`src/rtl/issue_scoreboard_pkg.sv`:
```
// ----------------------------------------------------------------------------
// issue_scoreboard_pkg
// Shared types and default constants for the register-hazard scoreboard.
//   lat_type_t : latency class of an issued writer (ALU, LD, MUL, DIV)
//   SB_*       : default register count, register-index width, countdown
//                width and fixed latencies for loads and multiplies
// ----------------------------------------------------------------------------
package issue_scoreboard_pkg;

   typedef enum logic [1:0] {
      LAT_ALU = 2'd0,
      LAT_LD  = 2'd1,
      LAT_MUL = 2'd2,
      LAT_DIV = 2'd3
   } lat_type_t;

   localparam int SB_NREG    = 32;
   localparam int SB_RW      = 5;
   localparam int SB_CNT_W   = 3;
   localparam int SB_LD_LAT  = 2;
   localparam int SB_MUL_LAT = 3;

endpackage

```
`src/rtl/issue_scoreboard_if.sv`:
```
// ----------------------------------------------------------------------------
// issue_scoreboard_if
// Bundle between the dual-issue dispatcher and the hazard scoreboard.
//   flush                : kill younger instructions, issue inputs ignored
//   iss_*                : instructions actually issued (slot A = [1], B = [0])
//   cand_*               : candidates the dispatcher wants to issue next
//   div_done / div_rd    : divider writeback
//   lock_a / lock_b      : candidate must be held this cycle
//   div_busy / busy_vec  : divider outstanding, per-register busy
// modport master = dispatcher side, modport slave = scoreboard side.
// ----------------------------------------------------------------------------
interface issue_scoreboard_if
   import issue_scoreboard_pkg::*;
#(
   parameter int NREG = SB_NREG
);
   logic             flush;
   logic [1:0]       iss_valid;
   logic [SB_RW-1:0] iss_rd_a;
   logic [SB_RW-1:0] iss_rd_b;
   logic             iss_we_a;
   logic             iss_we_b;
   lat_type_t        iss_lat_a;
   lat_type_t        iss_lat_b;
   logic [1:0]       cand_valid;
   logic [SB_RW-1:0] cand_ra1_a;
   logic [SB_RW-1:0] cand_ra2_a;
   logic [SB_RW-1:0] cand_rd_a;
   logic [SB_RW-1:0] cand_ra1_b;
   logic [SB_RW-1:0] cand_ra2_b;
   logic [SB_RW-1:0] cand_rd_b;
   logic             cand_div_a;
   logic             cand_div_b;
   logic             div_done;
   logic [SB_RW-1:0] div_rd;
   logic             lock_a;
   logic             lock_b;
   logic             div_busy;
   logic [NREG-1:0]  busy_vec;

   modport master (
      output flush, iss_valid, iss_rd_a, iss_rd_b, iss_we_a, iss_we_b,
             iss_lat_a, iss_lat_b, cand_valid, cand_ra1_a, cand_ra2_a,
             cand_rd_a, cand_ra1_b, cand_ra2_b, cand_rd_b, cand_div_a,
             cand_div_b, div_done, div_rd,
      input  lock_a, lock_b, div_busy, busy_vec
   );

   modport slave (
      input  flush, iss_valid, iss_rd_a, iss_rd_b, iss_we_a, iss_we_b,
             iss_lat_a, iss_lat_b, cand_valid, cand_ra1_a, cand_ra2_a,
             cand_rd_a, cand_ra1_b, cand_ra2_b, cand_rd_b, cand_div_a,
             cand_div_b, div_done, div_rd,
      output lock_a, lock_b, div_busy, busy_vec
   );
endinterface

```
`src/rtl/issue_scoreboard_sb_entry.sv`:
```
// ----------------------------------------------------------------------------
// sb_entry
// Hazard state of one architectural register: a countdown for fixed-latency
// writers (cnt) and a pending flag for the variable-latency divider (pend).
//   clk, rstn : clock, asynchronous active-low reset
//   flush     : clears pend; the countdown keeps running
//   wr, lat   : a writer to this register issued this cycle, and its class
//   clr       : divider writeback targets this register
//   busy      : register must not be read/written by a candidate
// Optional: SB_FWD_EARLY_EN releases busy in the final countdown cycle and
// in the cycle the divider writes back.
// ----------------------------------------------------------------------------
module sb_entry
   import issue_scoreboard_pkg::*;
#(
   parameter int CNT_W   = SB_CNT_W,
   parameter int LD_LAT  = SB_LD_LAT,
   parameter int MUL_LAT = SB_MUL_LAT
) (
   input  logic      clk,
   input  logic      rstn,
   input  logic      flush,
   input  logic      wr,
   input  lat_type_t lat,
   input  logic      clr,
   output logic      busy
);
   localparam logic [CNT_W-1:0] LD_CNT  = CNT_W'(LD_LAT);
   localparam logic [CNT_W-1:0] MUL_CNT = CNT_W'(MUL_LAT);

   logic [CNT_W-1:0] cnt;
   logic             pend;

   // wr already excludes flush, so a new writer always overrides the
   // countdown and any same-cycle divider clear.
   always_ff @(posedge clk or negedge rstn) begin
      if (!rstn) begin
         cnt  <= '0;
         pend <= 1'b0;
      end else if (wr) begin
         case (lat)
            LAT_LD:  begin cnt <= LD_CNT;  pend <= 1'b0; end
            LAT_MUL: begin cnt <= MUL_CNT; pend <= 1'b0; end
            LAT_DIV: begin cnt <= '0;      pend <= 1'b1; end
            default: begin cnt <= '0;      pend <= 1'b0; end
         endcase
      end else begin
         if (cnt != '0) cnt <= cnt - 1'b1;
         if (flush || clr) pend <= 1'b0;
      end
   end

`ifdef SB_FWD_EARLY_EN
   assign busy = (cnt > CNT_W'(1)) | (pend & ~clr);
`else
   assign busy = (cnt != '0) | pend;
`endif

endmodule

```
`src/rtl/issue_scoreboard.sv`:
```
// ----------------------------------------------------------------------------
// issue_scoreboard
// Register-hazard scoreboard beside the dual-issue dispatch stage. Tracks
// in-flight loads, multiplies and the single divider and produces per-slot
// lock signals from registered state.
//   clk  : clock
//   rstn : asynchronous active-low reset
//   sb   : issue_scoreboard_if.slave (issue, candidate, divider, lock bus)
// Optional: SB_FWD_EARLY_EN (see sb_entry) lets consumers issue during the
// last countdown cycle / divider writeback cycle.
// ----------------------------------------------------------------------------
module issue_scoreboard
   import issue_scoreboard_pkg::*;
#(
   parameter int NREG    = SB_NREG,
   parameter int CNT_W   = SB_CNT_W,
   parameter int LD_LAT  = SB_LD_LAT,
   parameter int MUL_LAT = SB_MUL_LAT
) (
   input logic               clk,
   input logic               rstn,
   issue_scoreboard_if.slave sb
);
   localparam logic [CNT_W-1:0] LD_CNT  = CNT_W'(LD_LAT);
   localparam logic [CNT_W-1:0] MUL_CNT = CNT_W'(MUL_LAT);

   logic [NREG-1:0] busy_vec;
   logic            wr_a;
   logic            wr_b;
   logic            div_iss;
   logic            div_busy_q;
   logic            lock_a_int;
   logic            lock_b_own;

   // Only real writers to a non-zero rd, and never during a flush.
   assign wr_a = ~sb.flush & sb.iss_valid[1] & sb.iss_we_a & (sb.iss_rd_a != '0);
   assign wr_b = ~sb.flush & sb.iss_valid[0] & sb.iss_we_b & (sb.iss_rd_b != '0);
   assign div_iss = (wr_a & (sb.iss_lat_a == LAT_DIV)) |
                    (wr_b & (sb.iss_lat_b == LAT_DIV));

   assign busy_vec[0] = 1'b0;

   for (genvar r = 1; r < NREG; r++) begin : g_ent
      logic      hit_a;
      logic      hit_b;
      lat_type_t lat;
      assign hit_a = wr_a & (sb.iss_rd_a == SB_RW'(r));
      assign hit_b = wr_b & (sb.iss_rd_b == SB_RW'(r));
      // Slot B is the younger instruction, so its class wins on a shared rd.
      assign lat   = hit_b ? sb.iss_lat_b : sb.iss_lat_a;

      sb_entry #(
         .CNT_W   (CNT_W),
         .LD_LAT  (LD_LAT),
         .MUL_LAT (MUL_LAT)
      ) u_ent (
         .clk   (clk),
         .rstn  (rstn),
         .flush (sb.flush),
         .wr    (hit_a | hit_b),
         .lat   (lat),
         .clr   (sb.div_done & (sb.div_rd == SB_RW'(r))),
         .busy  (busy_vec[r])
      );
   end

   // A flush kills the divider; a new divide beats a same-cycle completion.
   always_ff @(posedge clk or negedge rstn) begin
      if (!rstn) begin
         div_busy_q <= 1'b0;
      end else if (sb.flush) begin
         div_busy_q <= 1'b0;
      end else if (div_iss) begin
         div_busy_q <= 1'b1;
      end else if (sb.div_done) begin
         div_busy_q <= 1'b0;
      end
   end

   assign lock_a_int = sb.cand_valid[1] &
                       (busy_vec[sb.cand_ra1_a] | busy_vec[sb.cand_ra2_a] |
                        busy_vec[sb.cand_rd_a]  | (sb.cand_div_a & div_busy_q));
   assign lock_b_own = sb.cand_valid[0] &
                       (busy_vec[sb.cand_ra1_b] | busy_vec[sb.cand_ra2_b] |
                        busy_vec[sb.cand_rd_b]  | (sb.cand_div_b & div_busy_q));

   // B is in program order behind A and must never overtake a held A.
   assign sb.lock_a   = lock_a_int;
   assign sb.lock_b   = lock_b_own | lock_a_int;
   assign sb.div_busy = div_busy_q;
   assign sb.busy_vec = busy_vec;

   // A latency that truncates to zero would never mark the register busy.
   a_lat_nonzero: assert property (@(posedge clk) (LD_CNT != '0) && (MUL_CNT != '0));

endmodule

```
`src/flat_wrapper.sv`:
```
// flat-port wrapper written by rule: the top's interface ports become plain ports
module issue_scoreboard_flat import issue_scoreboard_pkg::*;
#(
   parameter int NREG    = SB_NREG,
   parameter int CNT_W   = SB_CNT_W,
   parameter int LD_LAT  = SB_LD_LAT,
   parameter int MUL_LAT = SB_MUL_LAT
)
  (clk, rstn, sb_flush, sb_iss_valid, sb_iss_rd_a, sb_iss_rd_b, sb_iss_we_a, sb_iss_we_b, sb_iss_lat_a, sb_iss_lat_b, sb_cand_valid, sb_cand_ra1_a, sb_cand_ra2_a, sb_cand_rd_a, sb_cand_ra1_b, sb_cand_ra2_b, sb_cand_rd_b, sb_cand_div_a, sb_cand_div_b, sb_div_done, sb_div_rd, sb_lock_a, sb_lock_b, sb_div_busy, sb_busy_vec);
  issue_scoreboard_if #(.NREG(NREG)) sb_i ();
  input logic clk;
  input logic rstn;
  input wire logic [$bits(sb_i.flush)-1:0] sb_flush;
  input wire logic [$bits(sb_i.iss_valid)-1:0] sb_iss_valid;
  input wire logic [$bits(sb_i.iss_rd_a)-1:0] sb_iss_rd_a;
  input wire logic [$bits(sb_i.iss_rd_b)-1:0] sb_iss_rd_b;
  input wire logic [$bits(sb_i.iss_we_a)-1:0] sb_iss_we_a;
  input wire logic [$bits(sb_i.iss_we_b)-1:0] sb_iss_we_b;
  input wire logic [$bits(sb_i.iss_lat_a)-1:0] sb_iss_lat_a;
  input wire logic [$bits(sb_i.iss_lat_b)-1:0] sb_iss_lat_b;
  input wire logic [$bits(sb_i.cand_valid)-1:0] sb_cand_valid;
  input wire logic [$bits(sb_i.cand_ra1_a)-1:0] sb_cand_ra1_a;
  input wire logic [$bits(sb_i.cand_ra2_a)-1:0] sb_cand_ra2_a;
  input wire logic [$bits(sb_i.cand_rd_a)-1:0] sb_cand_rd_a;
  input wire logic [$bits(sb_i.cand_ra1_b)-1:0] sb_cand_ra1_b;
  input wire logic [$bits(sb_i.cand_ra2_b)-1:0] sb_cand_ra2_b;
  input wire logic [$bits(sb_i.cand_rd_b)-1:0] sb_cand_rd_b;
  input wire logic [$bits(sb_i.cand_div_a)-1:0] sb_cand_div_a;
  input wire logic [$bits(sb_i.cand_div_b)-1:0] sb_cand_div_b;
  input wire logic [$bits(sb_i.div_done)-1:0] sb_div_done;
  input wire logic [$bits(sb_i.div_rd)-1:0] sb_div_rd;
  output wire logic [$bits(sb_i.lock_a)-1:0] sb_lock_a;
  output wire logic [$bits(sb_i.lock_b)-1:0] sb_lock_b;
  output wire logic [$bits(sb_i.div_busy)-1:0] sb_div_busy;
  output wire logic [$bits(sb_i.busy_vec)-1:0] sb_busy_vec;
  assign sb_i.flush = sb_flush;
  assign sb_i.iss_valid = sb_iss_valid;
  assign sb_i.iss_rd_a = sb_iss_rd_a;
  assign sb_i.iss_rd_b = sb_iss_rd_b;
  assign sb_i.iss_we_a = sb_iss_we_a;
  assign sb_i.iss_we_b = sb_iss_we_b;
  assign sb_i.iss_lat_a = sb_iss_lat_a;
  assign sb_i.iss_lat_b = sb_iss_lat_b;
  assign sb_i.cand_valid = sb_cand_valid;
  assign sb_i.cand_ra1_a = sb_cand_ra1_a;
  assign sb_i.cand_ra2_a = sb_cand_ra2_a;
  assign sb_i.cand_rd_a = sb_cand_rd_a;
  assign sb_i.cand_ra1_b = sb_cand_ra1_b;
  assign sb_i.cand_ra2_b = sb_cand_ra2_b;
  assign sb_i.cand_rd_b = sb_cand_rd_b;
  assign sb_i.cand_div_a = sb_cand_div_a;
  assign sb_i.cand_div_b = sb_cand_div_b;
  assign sb_i.div_done = sb_div_done;
  assign sb_i.div_rd = sb_div_rd;
  assign sb_lock_a = sb_i.lock_a;
  assign sb_lock_b = sb_i.lock_b;
  assign sb_div_busy = sb_i.div_busy;
  assign sb_busy_vec = sb_i.busy_vec;
  issue_scoreboard #(.NREG(NREG), .CNT_W(CNT_W), .LD_LAT(LD_LAT), .MUL_LAT(MUL_LAT)) u_core (.clk(clk), .rstn(rstn), .sb(sb_i));
endmodule
```
`config.mk`:
```
export PLATFORM = asap7
export DESIGN_NAME = issue_scoreboard_flat
export DESIGN_NICKNAME = d
export VERILOG_FILES = /design/src/rtl/issue_scoreboard_pkg.sv /design/src/rtl/issue_scoreboard_if.sv /design/src/rtl/issue_scoreboard_sb_entry.sv /design/src/rtl/issue_scoreboard.sv /design/src/flat_wrapper.sv
export SDC_FILE = /design/constraint.sdc
export NUM_CORES = 1
export LEC_CHECK = 0
export BUFFER_PORTS_ARGS = -buffer_cell BUFx4_ASAP7_75t_R
export CAP_MARGIN = 20
export CORE_ASPECT_RATIO = 0.6
export CORE_MARGIN = 3
export CORE_UTILIZATION = 57
export CORNER = BC
export CTS_BUF_LIST = BUFx8_ASAP7_75t_R
export DETAILED_ROUTE_END_ITERATION = 6
export PLACE_DENSITY = 0.81
export REMOVE_ABC_BUFFERS = 1
export SETUP_SLACK_MARGIN = 20.0
export SYNTH_ARGS = -nofsm -noshare
export SYNTH_HDL_FRONTEND = slang
export SYNTH_HIERARCHICAL = 1
export SYNTH_MINIMUM_KEEP_SIZE = 0
export SYNTH_SLANG_ARGS = --single-unit
export TNS_END_PERCENT = 30
```
`constraint.sdc`:
```
# times in ps, capacitances in fF
create_clock -name clk -period 270 [get_ports clk]
set_clock_uncertainty 5 [all_clocks]
set_input_delay 27 -clock clk [delete_from_list [all_inputs] [get_ports clk]]
set_output_delay 27 -clock clk [all_outputs]
set_load 0.5 [all_outputs]
```
==> metrics.txt, run 1 <==
status finished, violations left; failing checks negative setup slack; Std-Cell Core Area 274 um2; CP max stage delay 43 ps; clock latency on the worst-skew pair 49 ps; placed cells 1815; DRT Wirelength 4720 um; pre-CTS setup slack -26.6 ps; non-filler cells, final 1854; period utilization 124%; routed length per instance 2.55 um; CP Max Fanout 3; dpl hpwl 3710 um; share of cells above drive strength 1 38.2%; Leak Pwr 135 nW; Sink Count 125; commonest non-fill, non-tap cell in the layout BUFx3; Final WS setup -63.9 ps; post-synthesis compound-gate area fraction 25.0%; CP Launch Point u_core/g_ent[27].u_ent/cnt[2]; M3 Routed Length 1990 um; CP endpoint sb_lock_b; WL M2 1460 um; area leader, netlist DFFASRHQNx1; FMAX 3000 MHz; Pre-Repair DR Iteration Count 4; simple-gate share of the synthesized area 30.6%; Die W 27.7 um; FF-to-FF setup slack 136 ps; # DRC 0; vias per cell 8.04; first-pass GRT wire length 7020 um; DR vias 14900; worst endpoint required time 238 ps; main combinational cell family by area after synthesis simple AND/OR/NAND/NOR gates; post-synthesis xor/xnor area fraction 3.10%; # diodes 0; sequential element share of the synthesized area 29.5%; largest net degree at the start of global routing 48; global-route usage over all layers 10.5%; Chip Height 19.0 um; GRT Residual Overflow 0; Fill cells 1472; Slew HR 60.6%; I/O Pins 96; Final Hold Fails 0; Synth top area share 29.5%; post-synth cell types 31; RD Place Congestion 0.703; Adder-Cell Fraction of Synth Area 0%; Area growth, synth to finish 21.0%; largest cells by area after synthesis DFFASRHQNx1 (30%), AND3x1 (8.7%), NAND2x1 (7.9%); Slowest-stage cell, CP DFFASRHQNx1; Peak VDD IR 5.14 mV; Setup crit end kind primary output; clock share of power 44.2%; Avg Cell Area, Syn 0.114 um2; Comb power frac 28.5%; Yosys warning total 64; post-route ant nets 0; Max Cap Viol 0; cell count of the worst reg-to-reg path 4; min Tclk post-route 334 ps; final net count 1809; Core Util, Final 70.8%; clk slew on worst S/H paths 12 ps; Syn Inst Count 1407; Mapped Area 160 um2; Area after DPL 189 um2; 1st-iter DRT viols 521; Cell Int Power 898 uW; TritonCTS clock tree built; Num CTS Buffers 17; register bit total from synthesis 125; M4 WL 980 um; sequential power share 27.3%; Crit path top cell by count OA21x2; Hold Crit Class primary input to async pin; setup TNS -115 ps; Worst EP arrival 302 ps; row count 47; Hold WS 11.4 ps; die area 525 um2; Design Power 1.42 mW; CP Cell Sequence AND4x2, INVx2, AND2x2, AO21x1, OR3x1, AND4x1, OA21x2, OR5x1, OA21x2, AO21x2, BUFx6f; Net Switching 520 uW; H-tree depth 4; Sw Share 36.7%; vias in the first global route 13200; fin area 194 um2; Max clock buf depth 2; pin slew with the least headroom to its limit 126 ps; most frequent cells in the layout BUFx3 (198), INVx1 (171), AND3x1 (160); unrepaired setup endpoints after global routing yes; Slew Limit Fails 0; power per standard cell area 7300 mW/mm2; Reg-to-Reg Start u_core/g_ent[18].u_ent/cnt[0]; setup violators final 2; critical path class flip-flop to primary output; reg2reg end u_core/g_ent[18].u_ent/cnt[1]; starting density of the core 58.5%; Port-buffer cells 94; crit start category flip-flop; Root Buffer BUFx8
==> cell families (layout without fill, tap and decap cells) <==
family	after synthesis	count (layout)
XOR/XNOR	31	31
AO/OA/AOI/OAI	378	378
buffers and inverters	300	560
AND/OR/NAND/NOR	540	540
flip-flops	125	125
other	33	126
==> critical path, delay by kind of cell (launching register included) <==
kind / cells / cell delay (ps)
buffers and inverters: 2 / 21
AND/OR/NAND/NOR: 5 / 116
flip-flops: 1 / 43
AO/OA/AOI/OAI: 4 / 71
==> cells in the mapped netlist, drive strengths merged <==
cell type,n
TIEHI,32
BUF,76
OR5,9
INV,224
NAND3,2
OR4,5
XNOR2,31
AND4,53
NAND2,144
OA21,57
AOI21,35
AND5,5
AOI211,2
OR3,28
TIELO,1
DFFASRHQN,125
AND3,160
OR2,31
AO32,61
AO21,114
AND2,26
OAI21,3
OA211,106
NOR2,77
==> flip-flops by register name, summed over array words and instances (netlist names) <==
name,cells
u_core/g_ent.u_ent/cnt,93
u_core/g_ent.u_ent/pend,31
u_core/sb.div_busy,1
==> layer usage <==
metal	track usage (%)	part of all wire, %	vias up
M3	18.3	42	1660
M5	3.87	5.8	22
M7	0	0	-
M6	0.126	0.44	0
M1	-	-	5410
M4	5.86	21	193
M2	23.6	31	7630
==> timing repair <==
item	in CTS	in global routing
endpoints found under the setup margin	2	2
endpoints found under the hold margin	33	6
pin swaps	8	4
hold buffers	2	1
gates cloned	0	0
setup buffers	5	0
resized for setup	28	0
==> worst min path at each step <==
stage               depth (start not counted)                             to  slack (ps)  startpoint
detailed placement                          1  u_core/g_ent[27].u_ent/cnt[2]          36        rstn
CTS                                         3  u_core/g_ent[31].u_ent/cnt[1]         0.8        rstn
global placement                            1  u_core/g_ent[27].u_ent/cnt[2]          36        rstn
global route                                4    u_core/g_ent[31].u_ent/pend           9        rstn
finish                                      4    u_core/g_ent[31].u_ent/pend          11        rstn
floorplan                                   0  u_core/g_ent[10].u_ent/cnt[0]           5        rstn
==> power by group through the flow <==
stage / clock [mW] / sequential, mW / combinational (mW)
finish: 0.627 / 0.387 / 0.404
global route: 0.652 / 0.387 / 0.414
CTS: 0.630 / 0.387 / 0.394
detailed placement: 0 / 0.396 / 0.390
global placement: 0 / 0.396 / 0.387
floorplan: 0 / 0.397 / 0.225
==> area by class of cell <==
class | instances | area, um2 | area share, %
multi-input combinational | 949 | 94.1 | 48.5
clock buffer | 19 | 3.32 | 1.71
clock inverter | 12 | 0.875 | 0.451
tap | 94 | 2.74 | 1.41
timing repair buffer | 305 | 28.6 | 14.8
sequential | 125 | 47.4 | 24.4
tie | 126 | 5.51 | 2.84
inverter | 224 | 11.5 | 5.93
Power figures use the tool's default switching activity.
==> run 2: changes to the inputs <==
--- a/config.mk
+++ b/config.mk
@@ -13,7 +13,7 @@
 export CORNER = BC
 export CTS_BUF_LIST = BUFx8_ASAP7_75t_R
 export DETAILED_ROUTE_END_ITERATION = 6
-export PLACE_DENSITY = 0.81
+export PLACE_DENSITY = 0.78
 export REMOVE_ABC_BUFFERS = 1
 export SETUP_SLACK_MARGIN = 20.0
 export SYNTH_ARGS = -nofsm -noshare
==> constraint.sdc (replaced) <==
# times in ps, capacitances in fF
create_clock -name clk -period 310 [get_ports clk]
set_clock_uncertainty 5 [all_clocks]
set_input_delay 31 -clock clk [delete_from_list [all_inputs] [get_ports clk]]
set_output_delay 31 -clock clk [all_outputs]
set_load 1 [all_outputs]
==> run 2 against run 1 <==
  * The run still ends with negative setup slack unresolved
  * Clock-buffer cell count fell by 1
  * First-iteration DRC count is 6.7% lower
  * Sequential share of layout area up 1.1 points
  * Design area decreased by 4.3%
  * Critical path depth unchanged
  * Setup slack improved by 37 ps
  * Register-to-register slack improved by 38 ps
  * Routed wire length down 1.6%
  * Total power down 13%
  * Cell count shrank 5.1%
  * Sequential power is 13% lower
  * Largest power group unchanged
  * Highest routed layer unchanged
==> metrics.txt, run 2 (same netlist as run 1, synthesis figures left out) <==
status finished, violations left; failing checks negative setup slack; Slowest-stage cell, CP DFFASRHQNx1; kind of cell adding the most delay to the critical path simple AND/OR/NAND/NOR gates; first-pass GRT wire length 6840 um; post-route ant nets 0; global-route usage over all layers 10.3%; Sink Count 125; Chip Height 19.0 um; setup TNS -41.8 ps; die area 525 um2; TritonCTS clock tree built; worst endpoint required time 274 ps; power per standard cell area 6660 mW/mm2; Area growth, synth to finish 15.8%; Peak VDD IR 4.86 mV; Std-Cell Core Area 274 um2; max reg flops 93; DRT Wirelength 4650 um; Pre-Repair DR Iteration Count 4; WP buf/inv 3; pin slew with the least headroom to its limit 119 ps; period utilization 109%; Slew Limit Fails 0; Root Buffer BUFx8; Max Cap Viol 0; Hold Crit Class primary input to async pin; pre-CTS setup slack 9.44 ps; RD Place Congestion 0.694; CP Cell Sequence AND4x2, INVx3, INVx1, OA211x2, OA21x2, OR5x1, NAND2x1, OR5x1, OR4x1, AO21x2, BUFx6f; most frequent cells in the layout INVx1 (160), AND3x1 (160), NAND2x1 (144); I/O Pins 96; CP max stage delay 46 ps; largest net degree at the start of global routing 53; final net count 1713; clock latency on the worst-skew pair 49 ps; 1st-iter DRT viols 486; setup violators final 2; Leak Pwr 122 nW; row count 47; Core Util, Final 67.7%; vias per cell 8.20; DR vias 14400; Max clock buf depth 2; Final WS setup -27.1 ps; crit start category flip-flop; CP Max Fanout 5; # diodes 0; Crit path top cell by count OR5x1; Num CTS Buffers 17; vias in the first global route 12500; GRT Residual Overflow 0; Slew HR 62.7%; unrepaired setup endpoints after global routing yes; Die W 27.7 um; Biggest register u_core/g_ent.u_ent/cnt; min Tclk post-route 337 ps; Worst EP arrival 301 ps; FMAX 2970 MHz; routed length per instance 2.64 um; Port-buffer cells 94; starting density of the core 58.5%; Final Hold Fails 0; # DRC 0; Setup crit end kind primary output; H-tree depth 4; share of cells above drive strength 1 35.3%; dpl hpwl 3560 um; critical path class flip-flop to primary output; clk slew on worst S/H paths 12 ps
-- run 2: layout make-up --
| class | instances | area, um2 |
|---|---|---|
| clock buffers | 18 | 3.15 |
| clock inverters | 14 | 1.14 |
| fillers | 1460 | 88.4 |
| inverters | 224 | 11.7 |
| multi-input cells | 949 | 94.1 |
| flip-flops and latches | 125 | 47.4 |
| well taps | 94 | 2.74 |
| tie cells | 126 | 5.51 |
| repair buffers | 209 | 19.9 |
-- run 2: power by group --
part,total [mW],internal (mW),switching (mW)
sequential,0.337,0.335,0.00221
clock,0.559,0.286,0.273
combinational,0.341,0.145,0.196
-- run 2: what timing repair did --
action | in CTS | in global routing
setup endpoints to repair | 2 | 2
hold buffers | 1 | 0
pin swaps | 11 | 1
hold endpoints to repair | 50 | 0
setup buffers | 38 | 1
resized for setup | 41 | 1
-- run 2: layer usage --
layer,GRT usage (%),vias to the layer above,share of wire (%),wire (um)
M1,-,5219,-,-
M2,23.5,7521,31,1460
M3,17.9,1472,43,1990
M4,5.57,189,20,932
M5,3.53,22,5.2,243
M6,0,0,0.47,22
M7,0,-,0,0
-- run 2: path summary, 6_finish.rpt --
kind	startpoint	endpoint	slack [ps]	cells after the start
max in group asynchronous	rstn	u_core/g_ent[12].u_ent/cnt[1]	202	3
min	rstn	u_core/g_ent[18].u_ent/cnt[1]	1	2
min in group clk	sb_div_rd[1]	u_core/g_ent[15].u_ent/pend	22	4
min reg2reg	u_core/g_ent[11].u_ent/cnt[2]	u_core/g_ent[11].u_ent/cnt[2]	45	2
max reg2reg	u_core/g_ent[28].u_ent/cnt[0]	u_core/g_ent[28].u_ent/cnt[1]	175	4
max	u_core/g_ent[22].u_ent/cnt[2]	sb_lock_b	-27	11
-- run 2: stage by stage --
step | power [mW] | instance area (um2) | cells | hold slack [ps]
floorplan | 0.543 | 158 | 1424 | 9.10
global placement | 0.671 | 177 | 1687 | 44.1
detailed placement | 0.673 | 177 | 1687 | 44.5
CTS | 1.23 | 186 | 1758 | 4.24
global route | 1.27 | 186 | 1759 | 2.60
finish | 1.24 | 186 | 1759 | 1.48
